$ cat src/rtl/piso_stream_serializer.sv
// Parallel-in / serial-out stream serializer.
// A word passes through a one-word holding buffer on a valid/ready handshake, then into a
// shift register. Each bit is held for BIT_DIV cycles. When a word is already waiting in
// the buffer, it is loaded on the same edge that the previous word's last bit ends, so
// back-to-back words stream with no idle cycle.
// Framing strobes mark the first and last bit of every word for the downstream deserializer.
module piso_stream_serializer #(
   parameter int WIDTH     = 8,
   parameter int LSB_FIRST = 0,
   parameter int BIT_DIV   = 1
) (
   input  logic             clk,
   input  logic             rst,
   input  logic [WIDTH-1:0] par_data,
   input  logic             load,
   output logic             ready,
   output logic             ser_o,
   output logic             ser_valid,
   output logic             ser_first,
   output logic             ser_last,
   output logic             busy
);

   localparam int CNT_W = $clog2(WIDTH);
   localparam int DIV_W = (BIT_DIV > 1) ? $clog2(BIT_DIV) : 1;
   localparam logic [CNT_W-1:0] LAST_BIT = CNT_W'(WIDTH - 1);
   localparam logic [DIV_W-1:0] DIV_LAST = DIV_W'(BIT_DIV - 1);

   typedef enum logic {S_IDLE, S_SHIFT} state_t;

   state_t             state_q, state_d;
   logic [WIDTH-1:0]   hold_q, hold_d;
   logic               hold_full_q, hold_full_d;
   logic [WIDTH-1:0]   shift_q, shift_d;
   logic [CNT_W-1:0]   bit_cnt_q, bit_cnt_d;
   logic [DIV_W-1:0]   div_q, div_d;
   logic               ser_o_q, ser_valid_q, ser_first_q, ser_last_q, busy_q;
   logic               take_word;
   logic               head_bit_d;

   // Next-state logic: handshake capture, divider/bit sequencing and word hand-over.
   always_comb begin
      state_d     = state_q;
      hold_d      = hold_q;
      hold_full_d = hold_full_q;
      shift_d     = shift_q;
      bit_cnt_d   = bit_cnt_q;
      div_d       = div_q;
      take_word   = 1'b0;

      // Accept only into an empty buffer, so a transfer out of it can never collide.
      if (load && !hold_full_q) begin
         hold_d      = par_data;
         hold_full_d = 1'b1;
      end

      case (state_q)
         S_IDLE: begin
            if (hold_full_q) take_word = 1'b1;
         end
         S_SHIFT: begin
            if (div_q == DIV_LAST) begin
               div_d = '0;
               if (bit_cnt_q == LAST_BIT) begin
                  // The last bit is done. Chain straight into the buffered word if one is waiting.
                  if (hold_full_q) take_word = 1'b1;
                  else             state_d   = S_IDLE;
               end else begin
                  if (LSB_FIRST != 0) shift_d = {1'b0, shift_q[WIDTH-1:1]};
                  else                shift_d = {shift_q[WIDTH-2:0], 1'b0};
                  bit_cnt_d = bit_cnt_q + CNT_W'(1);
               end
            end else begin
               div_d = div_q + DIV_W'(1);
            end
         end
         default: state_d = S_IDLE;
      endcase

      if (take_word) begin
         shift_d     = hold_q;
         hold_full_d = 1'b0;
         bit_cnt_d   = '0;
         div_d       = '0;
         state_d     = S_SHIFT;
      end

      head_bit_d = (LSB_FIRST != 0) ? shift_d[0] : shift_d[WIDTH-1];
   end

   // State registers, plus outputs registered from next state so nothing depends on load or par_data combinationally.
   always_ff @(posedge clk or negedge rst) begin
      if (!rst) begin
         state_q     <= S_IDLE;
         hold_q      <= '0;
         hold_full_q <= 1'b0;
         shift_q     <= '0;
         bit_cnt_q   <= '0;
         div_q       <= '0;
         ser_o_q     <= 1'b0;
         ser_valid_q <= 1'b0;
         ser_first_q <= 1'b0;
         ser_last_q  <= 1'b0;
         busy_q      <= 1'b0;
      end else begin
         state_q     <= state_d;
         hold_q      <= hold_d;
         hold_full_q <= hold_full_d;
         shift_q     <= shift_d;
         bit_cnt_q   <= bit_cnt_d;
         div_q       <= div_d;
         ser_o_q     <= (state_d == S_SHIFT) && head_bit_d;
         ser_valid_q <= (state_d == S_SHIFT);
         ser_first_q <= (state_d == S_SHIFT) && (bit_cnt_d == '0);
         ser_last_q  <= (state_d == S_SHIFT) && (bit_cnt_d == LAST_BIT);
         busy_q      <= (state_d == S_SHIFT) || hold_full_d;
      end
   end

   assign ready     = ~hold_full_q;
   assign ser_o     = ser_o_q;
   assign ser_valid = ser_valid_q;
   assign ser_first = ser_first_q;
   assign ser_last  = ser_last_q;
   assign busy      = busy_q;

endmodule

$ cat config.mk
export PLATFORM = asap7
export DESIGN_NAME = piso_stream_serializer
export DESIGN_NICKNAME = d
export VERILOG_FILES = /design/src/rtl/piso_stream_serializer.sv
export SDC_FILE = /design/constraint.sdc
export NUM_CORES = 1
export LEC_CHECK = 0
export BUFFER_PORTS_ARGS = -buffer_cell BUFx2_ASAP7_75t_R
export CAP_MARGIN = 10
export CORE_MARGIN = 1
export CORE_UTILIZATION = 53
export CORNER = BC
export DETAILED_ROUTE_END_ITERATION = 12
export GPL_ROUTABILITY_DRIVEN = 0
export PLACE_DENSITY_LB_ADDON = 0.25
export REMOVE_ABC_BUFFERS = 1
export SKIP_CTS_REPAIR_TIMING = 1
export SYNTH_ARGS = -nofsm -noshare
export SYNTH_HDL_FRONTEND = slang
export SYNTH_SLANG_ARGS = --single-unit
$ cat constraint.sdc
# times in ps, capacitances in fF
create_clock -name clk -period 194 [get_ports clk]
set_clock_uncertainty 20 [all_clocks]
set_input_delay 38.8 -clock clk [delete_from_list [all_inputs] [get_ports clk]]
set_output_delay 38.8 -clock clk [all_outputs]
set_load 0.5 [all_outputs]
==> impl_results.rst, run 1 <==
.. list-table::
   :header-rows: 1

   * - Metric
     - Value
   * - Outcome
     - finished clean
   * - Die height
     - 7.641 um
   * - Worst setup path endpoint
     - ready
   * - Headroom to the max-slew limit
     - 75.75%
   * - Number of cells produced by synthesis
     - 102
   * - Synth Register Bits
     - 24
   * - Clock network fraction of total power
     - 7.2%
   * - Total number of yosys warnings
     - 1
   * - Drt initial violations
     - 20
   * - Setup repair after global routing missed its margin
     - false
   * - Wire length on M2
     - 83 um
   * - Overall overflow remaining after global route
     - 0
   * - Post-layout min period
     - 179.8 ps
   * - CP peak stage delay
     - 63 ps
   * - Cell depth of the worst flop-to-flop path
     - 3
   * - Classification of the worst setup path
     - reg -> out
   * - Dominant synthesized flop cell
     - DFFASRHQNx1
   * - Routed M3 length
     - 132 um
   * - Switching Power
     - 0.0003674 W
   * - Area fraction of the dominant cell type after synthesis
     - 53.93%
   * - Main area contributors after synthesis
     - DFFASRHQNx1, OAI21x1, OR3x4
   * - Global-route usage over all layers
     - 5.522%
   * - Highest Clock Rate
     - 5.563 GHz
   * - Area Overhead vs Synth
     - 23.86%
   * - Fin nets
     - 164
   * - Wire length of the first global-routing pass
     - 425 um
   * - Internal power consumption
     - 0.0006423 W
   * - Remaining antenna violation count after routing
     - 0
   * - Launch point of the worst path
     - hold_full_q
   * - Total length of routed wires
     - 250 um
   * - Final std cell area, no fill
     - 20.89 sq um
   * - Hold Slack
     - 0.1282 ps
   * - Pwr dens
     - 48330 mW/mm^2
   * - Netlist Area Pre-Place
     - 16.87 sq um
   * - Antenna diode count
     - 0
   * - Critical-path top delay cell
     - DFFASRHQNx1
   * - Count of input and output buffers
     - 16
   * - Synthesized area per cell
     - 0.1654 sq um
   * - Fillers
     - 145
   * - Proportion of synthesized flip-flops having asynchronous set or reset
     - 100.0%
   * - Number of buffer and inverter stages on the critical path
     - 1
   * - Period utilization
     - 92.66%
   * - Top cell type by total area after synthesis
     - DFFASRHQNx1
   * - Most instantiated library cell after synthesis
     - DFFASRHQNx1
   * - Endpoint of the worst register-to-register path
     - busy
   * - Launching point of the worst reg2reg path
     - bit_cnt_q[1]
   * - Critical path depth in cells
     - 1
   * - Switching Fraction
     - 36.39%
   * - Vias
     - 1034
   * - Register area
     - 9.098 sq um
   * - Via count of the first global-routing pass
     - 994
   * - Detailed Routing Iterations Pass 1
     - 2
   * - List of most frequent post-synthesis cells
     - DFFASRHQNx1, NAND2x1, OAI21x1
   * - Biggest fanout along the worst timing path
     - 6
   * - Instance area after placement
     - 20.09 sq um
   * - Count of pins on the block boundary
     - 17
   * - Class of the tightest hold or removal check
     - in -> async
   * - Number of buffers between clock root and the deepest sink
     - 2
   * - Pin count of the biggest net entering global routing
     - 25
   * - Master cell of the clock root buffer
     - BUFx2
   * - Row Count
     - 20
   * - Number of failing hold endpoints at the final stage
     - 0
   * - Fin. max-slew vios
     - 0
   * - H-tree depth
     - 1
   * - CP Data Arrival Time
     - 121 ps
   * - Worst Setup Start Kind
     - register
   * - Routed wire length per instance
     - 1.309 um
   * - Count of cell types in the netlist
     - 24
   * - Die Wd
     - 7.641 um
   * - # Max-Cap Violations
     - 0
   * - Transition time at the pin with the least slew margin
     - 77.60 ps
   * - Largest delay contributor family on the critical path
     - flip-flops
   * - WP data required
     - 135 ps
   * - M4 routed wirelength
     - 22 um
   * - Share of total power in combinational logic
     - 53.9%
   * - Critical-path cell list
     - BUFx2
   * - Endpoint kind of the worst setup timing path
     - output port
   * - Pre-CTS WS
     - 25.50 ps
   * - Peak ir drop on the vdd network
     - 22710 uV
   * - Number of DRC violations after detailed routing
     - 0
   * - Flop2flop setup slack
     - 22 ps
   * - Total clock buffers created by CTS
     - 3
   * - Sequential Power Share
     - 38.9%
   * - Area of the die
     - 58.38 sq um
   * - Setup tns final
     - 0 ps
   * - Area of the placeable core
     - 30.03 sq um
   * - Highest metal layer used by the detailed router
     - M5
   * - TritonCTS clock tree
     - built
   * - Later-pin clock latency in the skew report
     - 35 ps
   * - Share of post-route cells with drive strength above 1
     - 42.38%
   * - Initial Utilization
     - 56.16%
   * - Area of combinational cells with multiple inputs
     - 6.794 sq um
   * - Post-detailed-placement half-perimeter wirelength
     - 183.9 um
   * - Post-synthesis sequential area ratio
     - 53.93%
   * - Vias per inst
     - 5.414
   * - Fin worst setup slack
     - 14.24 ps
   * - CTS sink count
     - 24
   * - Reg clk slew, reported paths
     - 28 ps
   * - Static leakage
     - 10.43 nW
   * - Final-report setup violation count
     - 0
per-stage QoR:
| step | power, W | cells | utilization (%) |
|---|---|---|---|
| after floorplan | 0.0008426 | 120 | - |
| after global placement | 0.0009293 | 180 | 66.89 |
| after detailed placement | 0.0009413 | 180 | 66.89 |
| after CTS | 0.001010 | 183 | 67.62 |
| after global routing | 0.001045 | 191 | 69.56 |
| final | 0.001010 | 191 | 69.56 |
logic make-up (layout without fill, tap and decap cells):
| family | after synthesis | count (layout) | share of synthesized area (%) |
|---|---|---|---|
| buffers and inverters | 14 | 40 | 5.532 |
| AND/OR/NAND/NOR | 34 | 34 | 22.04 |
| other | 1 | 24 | 0.2593 |
| flip-flops | 24 | 24 | 53.93 |
| AO/OA/AOI/OAI | 28 | 28 | 17.29 |
| XOR/XNOR | 1 | 1 | 0.9507 |
layer usage:
metal / global-route usage [%] / vias to the layer above
M7: 0 / -
M5: 1.804 / 0
M2: 11.45 / 553
M3: 11.92 / 60
M6: 0 / 0
M1: - / 408
M4: 1.767 / 13
cell type report:
cell class,count,share of cell area (%)
multi-input combinational,63,32.52
timing repair buffer,28,10.33
inverter,9,1.954
clock buffer,3,1.047
tie,24,5.024
tap,40,5.583
sequential,24,43.55
layout by cell type (no fill, tap or decap):
cell type | synthesis | routed
OAI21x1 | 9 | 9
NOR3x2 | 1 | 1
AND2x2 | 7 | 7
DFFASRHQNx1 | 24 | 24
AO32x1 | 1 | 1
INVx1 | 8 | 8
NOR2x1 | 1 | 1
OR2x2 | 1 | 1
NOR2x2 | 1 | 1
OA211x2 | 2 | 2
AO21x1 | 8 | 8
BUFx2 | 0 | 27
OR2x6 | 1 | 1
NAND2x1 | 10 | 10
AND3x1 | 2 | 2
OR3x4 | 7 | 7
OA21x2 | 8 | 8
BUFx3 | 3 | 3
TIEHIx1 | 1 | 24
BUFx6f | 1 | 1
INVx2 | 1 | 1
OR3x2 | 2 | 2
XOR2x2 | 1 | 1
NAND2x2 | 1 | 1
state kept, by name, summed over array words and instances (netlist names):
| register | cells |
|---|---|
| hold_full_q | 1 |
| ser_last | 1 |
| shift_q | 7 |
| hold_q | 8 |
| bit_cnt_q | 3 |
| busy | 1 |
| ser_first | 1 |
| ser_o | 1 |
| ser_valid | 1 |
worst min-delay path by stage:
stage | startpoint | end | slack, ps | cells after the start
5_1_grt | rst | hold_q[4] | 1 | 2
3_3_place_gp | hold_q[0] | hold_q[0] | 28 | 2
4_1_cts | rst | hold_q[4] | -9 | 1
2_1_floorplan | rst | bit_cnt_q[0] | 2 | 0
6_report | rst | hold_q[4] | 0.1 | 2
3_5_place_dp | hold_q[2] | hold_q[2] | 28 | 2
power by group through the flow:
| stage | clock network, W | registers, W | logic [W] |
|---|---|---|---|
| floorplan | 0 | 0.000423 | 0.000420 |
| global placement | 0 | 0.000399 | 0.000531 |
| detailed placement | 0 | 0.000399 | 0.000542 |
| CTS | 0.0000740 | 0.000394 | 0.000542 |
| global route | 0.0000777 | 0.000399 | 0.000569 |
| finish | 0.0000729 | 0.000393 | 0.000544 |
Power figures use the tool's default switching activity.
==> inputs of run 2 (changes only) <==
--- a/config.mk
+++ b/config.mk
@@ -13,7 +13,6 @@
 export DETAILED_ROUTE_END_ITERATION = 12
 export GPL_ROUTABILITY_DRIVEN = 0
 export PLACE_DENSITY_LB_ADDON = 0.25
-export REMOVE_ABC_BUFFERS = 1
 export SKIP_CTS_REPAIR_TIMING = 1
 export SYNTH_ARGS = -nofsm -noshare
 export SYNTH_HDL_FRONTEND = slang
==> run 2 against run 1 <==
Sequential power down 2%. Flip-flop and latch count unchanged. Wire length down 0.80%. Maximum frequency down 1.3%. First-iteration DRC count rose to 2.8 times the previous value. Non-clock buffer count unchanged.
==> impl_results.rst, run 2 (synthesized netlist as in run 1, its figures left out) <==
.. list-table::
   :header-rows: 1

   * - Metric
     - Value
   * - Outcome
     - finished clean
   * - Vias
     - 1038
   * - H-tree depth
     - 1
   * - Number of buffers between clock root and the deepest sink
     - 2
   * - Row Count
     - 20
   * - Via count of the first global-routing pass
     - 981
   * - Overall overflow remaining after global route
     - 0
   * - Later-pin clock latency in the skew report
     - 35 ps
   * - Period utilization
     - 93.85%
   * - Transition time at the pin with the least slew margin
     - 73.99 ps
   * - Area Overhead vs Synth
     - 23.51%
   * - Commonest cells after routing, fill and taps aside
     - BUFx2, DFFASRHQNx1, TIEHIx1, NAND2x1, OAI21x1
   * - Classification of the worst setup path
     - reg -> out
   * - TritonCTS clock tree
     - built
   * - CP peak stage delay
     - 42 ps
   * - CTS sink count
     - 24
   * - Critical-path top delay cell
     - DFFASRHQNx1
   * - Endpoint kind of the worst setup timing path
     - output port
   * - Cell depth of the worst flop-to-flop path
     - 3
   * - Number of flip-flops under the largest register name
     - 8
   * - Setup repair after global routing missed its margin
     - false
   * - Share of post-route cells with drive strength above 1
     - 42.38%
   * - Peak ir drop on the vdd network
     - 25880 uV
   * - Flop2flop setup slack
     - 24 ps
   * - WP data required
     - 135 ps
   * - Number of failing hold endpoints at the final stage
     - 0
   * - Die height
     - 7.641 um
   * - Post-detailed-placement half-perimeter wirelength
     - 189.7 um
   * - Static leakage
     - 10.36 nW
   * - Global-route usage over all layers
     - 5.733%
   * - Highest Clock Rate
     - 5.492 GHz
   * - Setup tns final
     - 0 ps
   * - Vias per inst
     - 5.435
   * - Headroom to the max-slew limit
     - 76.88%
   * - Number of DRC violations after detailed routing
     - 0
   * - Area of the die
     - 58.38 sq um
   * - Critical-path cell list
     - BUFx3 > BUFx2
   * - Register with the highest flop count
     - hold_q
   * - Fin worst setup slack
     - 11.93 ps
   * - Launching point of the worst reg2reg path
     - bit_cnt_q[1]
   * - Pre-CTS WS
     - 26.38 ps
   * - Endpoint of the worst register-to-register path
     - shift_q[5]
   * - Antenna diode count
     - 0
   * - Post-layout min period
     - 182.1 ps
   * - Remaining antenna violation count after routing
     - 0
   * - Wire length of the first global-routing pass
     - 431 um
   * - # Max-Cap Violations
     - 0
   * - Fin. max-slew vios
     - 0
   * - Total clock buffers created by CTS
     - 3
   * - Number of buffer and inverter stages on the critical path
     - 2
   * - Detailed Routing Iterations Pass 1
     - 2
   * - Pin count of the biggest net entering global routing
     - 25
   * - Pwr dens
     - 48140 mW/mm^2
   * - Master cell of the clock root buffer
     - BUFx2
   * - Count of pins on the block boundary
     - 17
   * - Hold Slack
     - 0.8542 ps
   * - Largest delay contributor family on the critical path
     - buffers and inverters
   * - Die Wd
     - 7.641 um
   * - Area of the placeable core
     - 30.03 sq um
   * - Largest registers ranked by flip-flop count
     - hold_q: 8 flops, shift_q: 7 flops, bit_cnt_q: 3 flops
   * - Routed wire length per instance
     - 1.298 um
   * - Final-report setup violation count
     - 0
   * - Initial Utilization
     - 56.16%
   * - CP Data Arrival Time
     - 123 ps
   * - Worst Setup Start Kind
     - register
   * - Most common library cell in the layout ignoring fill and taps
     - BUFx2
   * - Biggest fanout along the worst timing path
     - 17
   * - Drt initial violations
     - 56
   * - Fin nets
     - 164
   * - Total length of routed wires
     - 248 um
   * - Count of input and output buffers
     - 16
   * - Class of the tightest hold or removal check
     - in -> async
   * - Reg clk slew, reported paths
     - 27 ps
-- run 2: cell count changes in the layout (fill, tap and decap cells not counted) --
cell	before	now
BUFx3	3	4
BUFx6f	1	0
-- run 2: power breakdown --
| group | internal (W) | switching (W) | total (W) |
|---|---|---|---|
| clock | 0.0000213 | 0.0000517 | 0.0000730 |
| sequential | 0.000321 | 0.0000658 | 0.000387 |
| combinational | 0.000295 | 0.000248 | 0.000543 |
| total | 0.000638 | 0.000365 | 0.00100 |
-- run 2: layout make-up --
type | count | area, sq um
Fill cell | 160 | 9.200
Sequential cell | 24 | 9.098
Multi-Input combinational cell | 63 | 6.794
Timing Repair Buffer | 28 | 2.100
Tap cell | 40 | 1.166
Tie cell | 24 | 1.050
Inverter | 9 | 0.4082
Clock buffer | 3 | 0.2187
-- run 2: stage by stage --
stage,power [W],std cells,instance area (sq um),util [%]
after floorplan,0.0008717,125,17.88,-
after global placement,0.0009244,180,20.03,66.70
after detailed placement,0.0009351,180,20.03,66.70
after CTS,0.001004,183,20.25,67.43
after global routing,0.001040,191,20.83,69.37
final,0.001003,191,20.83,69.37
-- run 2: worst max-delay path by stage --
stage,cells past startpoint,endpoint,startpoint
floorplan,3,ser_o,bit_cnt_q[0]
CTS,2,ready,hold_full_q
detailed placement,3,busy,bit_cnt_q[1]
global placement,3,busy,bit_cnt_q[1]
global route,2,ready,hold_full_q
finish,2,ready,hold_full_q
-- run 2: metal layers --
layer	routed length [um]	track usage, %	vias to the layer above
M1	-	-	408
M2	84	13.17	567
M3	129	10.68	52
M4	25	2.120	11
M5	8	2.453	0
M6	0	0	0
M7	0	0	-
==> inputs of run 3 (changes only) <==
--- a/config.mk
+++ b/config.mk
@@ -8,7 +8,7 @@
 export BUFFER_PORTS_ARGS = -buffer_cell BUFx2_ASAP7_75t_R
 export CAP_MARGIN = 10
 export CORE_MARGIN = 1
-export CORE_UTILIZATION = 53
+export CORE_UTILIZATION = 56
 export CORNER = BC
 export DETAILED_ROUTE_END_ITERATION = 12
 export GPL_ROUTABILITY_DRIVEN = 0
==> run 3 against run 2 <==
Wire length is 2.4% higher. Largest cell class unchanged. Highest routed layer unchanged. Hold slack improved by 0.37 ps. Worst setup slack got worse by 0.67 ps. Final area grew 0.28%. Critical path depth stayed put. Sequential power increased by 1%. Register-to-register slack hardly changed. Non-clock buffer count did not move.
==> impl_results.rst, run 3 (synthesized netlist as in run 1, its figures left out) <==
.. list-table::
   :header-rows: 1

   * - Metric
     - Value
   * - Number of buffers between clock root and the deepest sink
     - 2
   * - Routed wire length per instance
     - 1.330 um
   * - Fin nets
     - 164
   * - Fin. max-slew vios
     - 0
   * - Drt initial violations
     - 62
   * - Endpoint kind of the worst setup timing path
     - output port
   * - Static leakage
     - 10.43 nW
   * - Row Count
     - 20
   * - Outcome
     - finished clean
   * - Post-detailed-placement half-perimeter wirelength
     - 188.9 um
   * - Peak ir drop on the vdd network
     - 24060 uV
   * - TritonCTS clock tree
     - built
   * - Vias per inst
     - 5.408
   * - Later-pin clock latency in the skew report
     - 35 ps
   * - Fillers
     - 159
   * - Largest delay contributor family on the critical path
     - flip-flops
   * - M4 routed wirelength
     - 20 um
   * - Flop2flop setup slack
     - 24 ps
   * - Vias
     - 1033
   * - Setup repair after global routing missed its margin
     - false
   * - Area of the placeable core
     - 29.45 sq um
   * - Register area
     - 9.098 sq um
   * - Class of the tightest hold or removal check
     - in -> async
   * - Transition time at the pin with the least slew margin
     - 75.91 ps
   * - Remaining antenna violation count after routing
     - 0
   * - Pre-CTS WS
     - 26.83 ps
   * - Number of flip-flops under the largest register name
     - 8
   * - Post-layout min period
     - 182.7 ps
   * - Detailed Routing Iterations Pass 1
     - 4
   * - Share of post-route cells with drive strength above 1
     - 42.38%
   * - Total length of routed wires
     - 254 um
   * - Wire length of the first global-routing pass
     - 420 um
   * - Number of DRC violations after detailed routing
     - 0
   * - CTS sink count
     - 24
   * - Reg clk slew, reported paths
     - 27 ps
   * - Critical-path cell list
     - INVx1 > BUFx2
   * - Master cell of the clock root buffer
     - BUFx2
   * - Die Wd
     - 7.488 um
   * - Routed M3 length
     - 138 um
   * - Total power of the final layout
     - 0.001009 W
   * - Period utilization
     - 94.20%
   * - Area of the die
     - 56.07 sq um
   * - H-tree depth
     - 1
   * - Count of pins on the block boundary
     - 17
   * - CP Data Arrival Time
     - 124 ps
   * - Wire length on M2
     - 90 um
   * - CP peak stage delay
     - 52 ps
   * - Register with the highest flop count
     - hold_q
   * - Total clock buffers created by CTS
     - 3
   * - Area Overhead vs Synth
     - 23.86%
   * - Number of buffer and inverter stages on the critical path
     - 2
   * - Global-route usage over all layers
     - 5.721%
   * - # Max-Cap Violations
     - 0
   * - Setup tns final
     - 0 ps
   * - Largest registers ranked by flip-flop count
     - hold_q: 8 flops, shift_q: 7 flops, bit_cnt_q: 3 flops
   * - Highest Clock Rate
     - 5.472 GHz
   * - Antenna diode count
     - 0
   * - Most common library cell in the layout ignoring fill and taps
     - BUFx2
   * - WP data required
     - 135 ps
   * - Pwr dens
     - 48290 mW/mm^2
   * - Number of failing hold endpoints at the final stage
     - 0
   * - Pin count of the biggest net entering global routing
     - 25
   * - Classification of the worst setup path
     - reg -> out
   * - Die height
     - 7.488 um
   * - Headroom to the max-slew limit
     - 76.28%
   * - Area of combinational cells with multiple inputs
     - 6.794 sq um
   * - Highest metal layer used by the detailed router
     - M5
   * - Critical-path top delay cell
     - DFFASRHQNx1
   * - Count of input and output buffers
     - 16
   * - Biggest fanout along the worst timing path
     - 5
   * - Final-report setup violation count
     - 0
   * - Via count of the first global-routing pass
     - 982
   * - Overall overflow remaining after global route
     - 0
   * - Fin worst setup slack
     - 11.26 ps
   * - Initial Utilization
     - 57.28%
   * - Worst Setup Start Kind
     - register
   * - Commonest cells after routing, fill and taps aside
     - BUFx2, DFFASRHQNx1, TIEHIx1, NAND2x1, OAI21x1
-- run 3: cell count changes in the layout (fill, tap and decap cells not counted) --
cell    previous run  this run
BUFx3              4         3
BUFx6f             0         1
-- run 3: layout make-up --
class	count	area share [%]
clock buffers	3	1.047
inverters	9	1.954
multi-input cells	63	32.52
flip-flops and latches	24	43.55
well taps	40	5.583
tie cells	24	5.024
repair buffers	28	10.33
-- run 3: path summary, 6_finish.rpt --
path | from | end | cells past startpoint
worst max-delay path | ser_valid | ser_valid | 2
worst min-delay path | rst | ser_last | 2
worst max register to register | bit_cnt_q[1] | shift_q[2] | 3
worst min register to register | shift_q[3] | shift_q[4] | 2
max in group asynchronous | rst | shift_q[0] | 2
min in group clk | par_data[0] | hold_q[0] | 3
-- run 3: worst register-to-register path, stage by stage, from the launching register on --
cell         delay, ps
DFFASRHQNx1         64
NOR3x2              29
OR3x4               39
OAI21x1              7
-- run 3: power breakdown --
| group | switching, W | total [W] | internal (W) | leakage (nW) |
|---|---|---|---|---|
| registers | 0.0000695 | 0.000391 | 0.000321 | 2.83 |
| clock network | 0.0000529 | 0.0000742 | 0.0000213 | 0.130 |
| logic | 0.000245 | 0.000544 | 0.000299 | 7.47 |
-- run 3: routing by layer --
layer | vias to the layer above | global-route usage [%]
M7 | - | 0
M6 | 0 | 0
M5 | 0 | 1.704
M4 | 8 | 1.885
M3 | 47 | 11.88
M2 | 570 | 12.47
M1 | 408 | -
-- run 3: through the flow --
step / area, sq um / instances / hold slack, ps / utilization [%]
after floorplan: 17.88 / 125 / 1.897 / -
after global placement: 20.09 / 180 / 27.84 / 68.22
after detailed placement: 20.09 / 180 / 28.12 / 68.22
after CTS: 20.31 / 183 / -8.245 / 68.96
after global routing: 20.89 / 191 / 2.002 / 70.94
final: 20.89 / 191 / 1.220 / 70.94
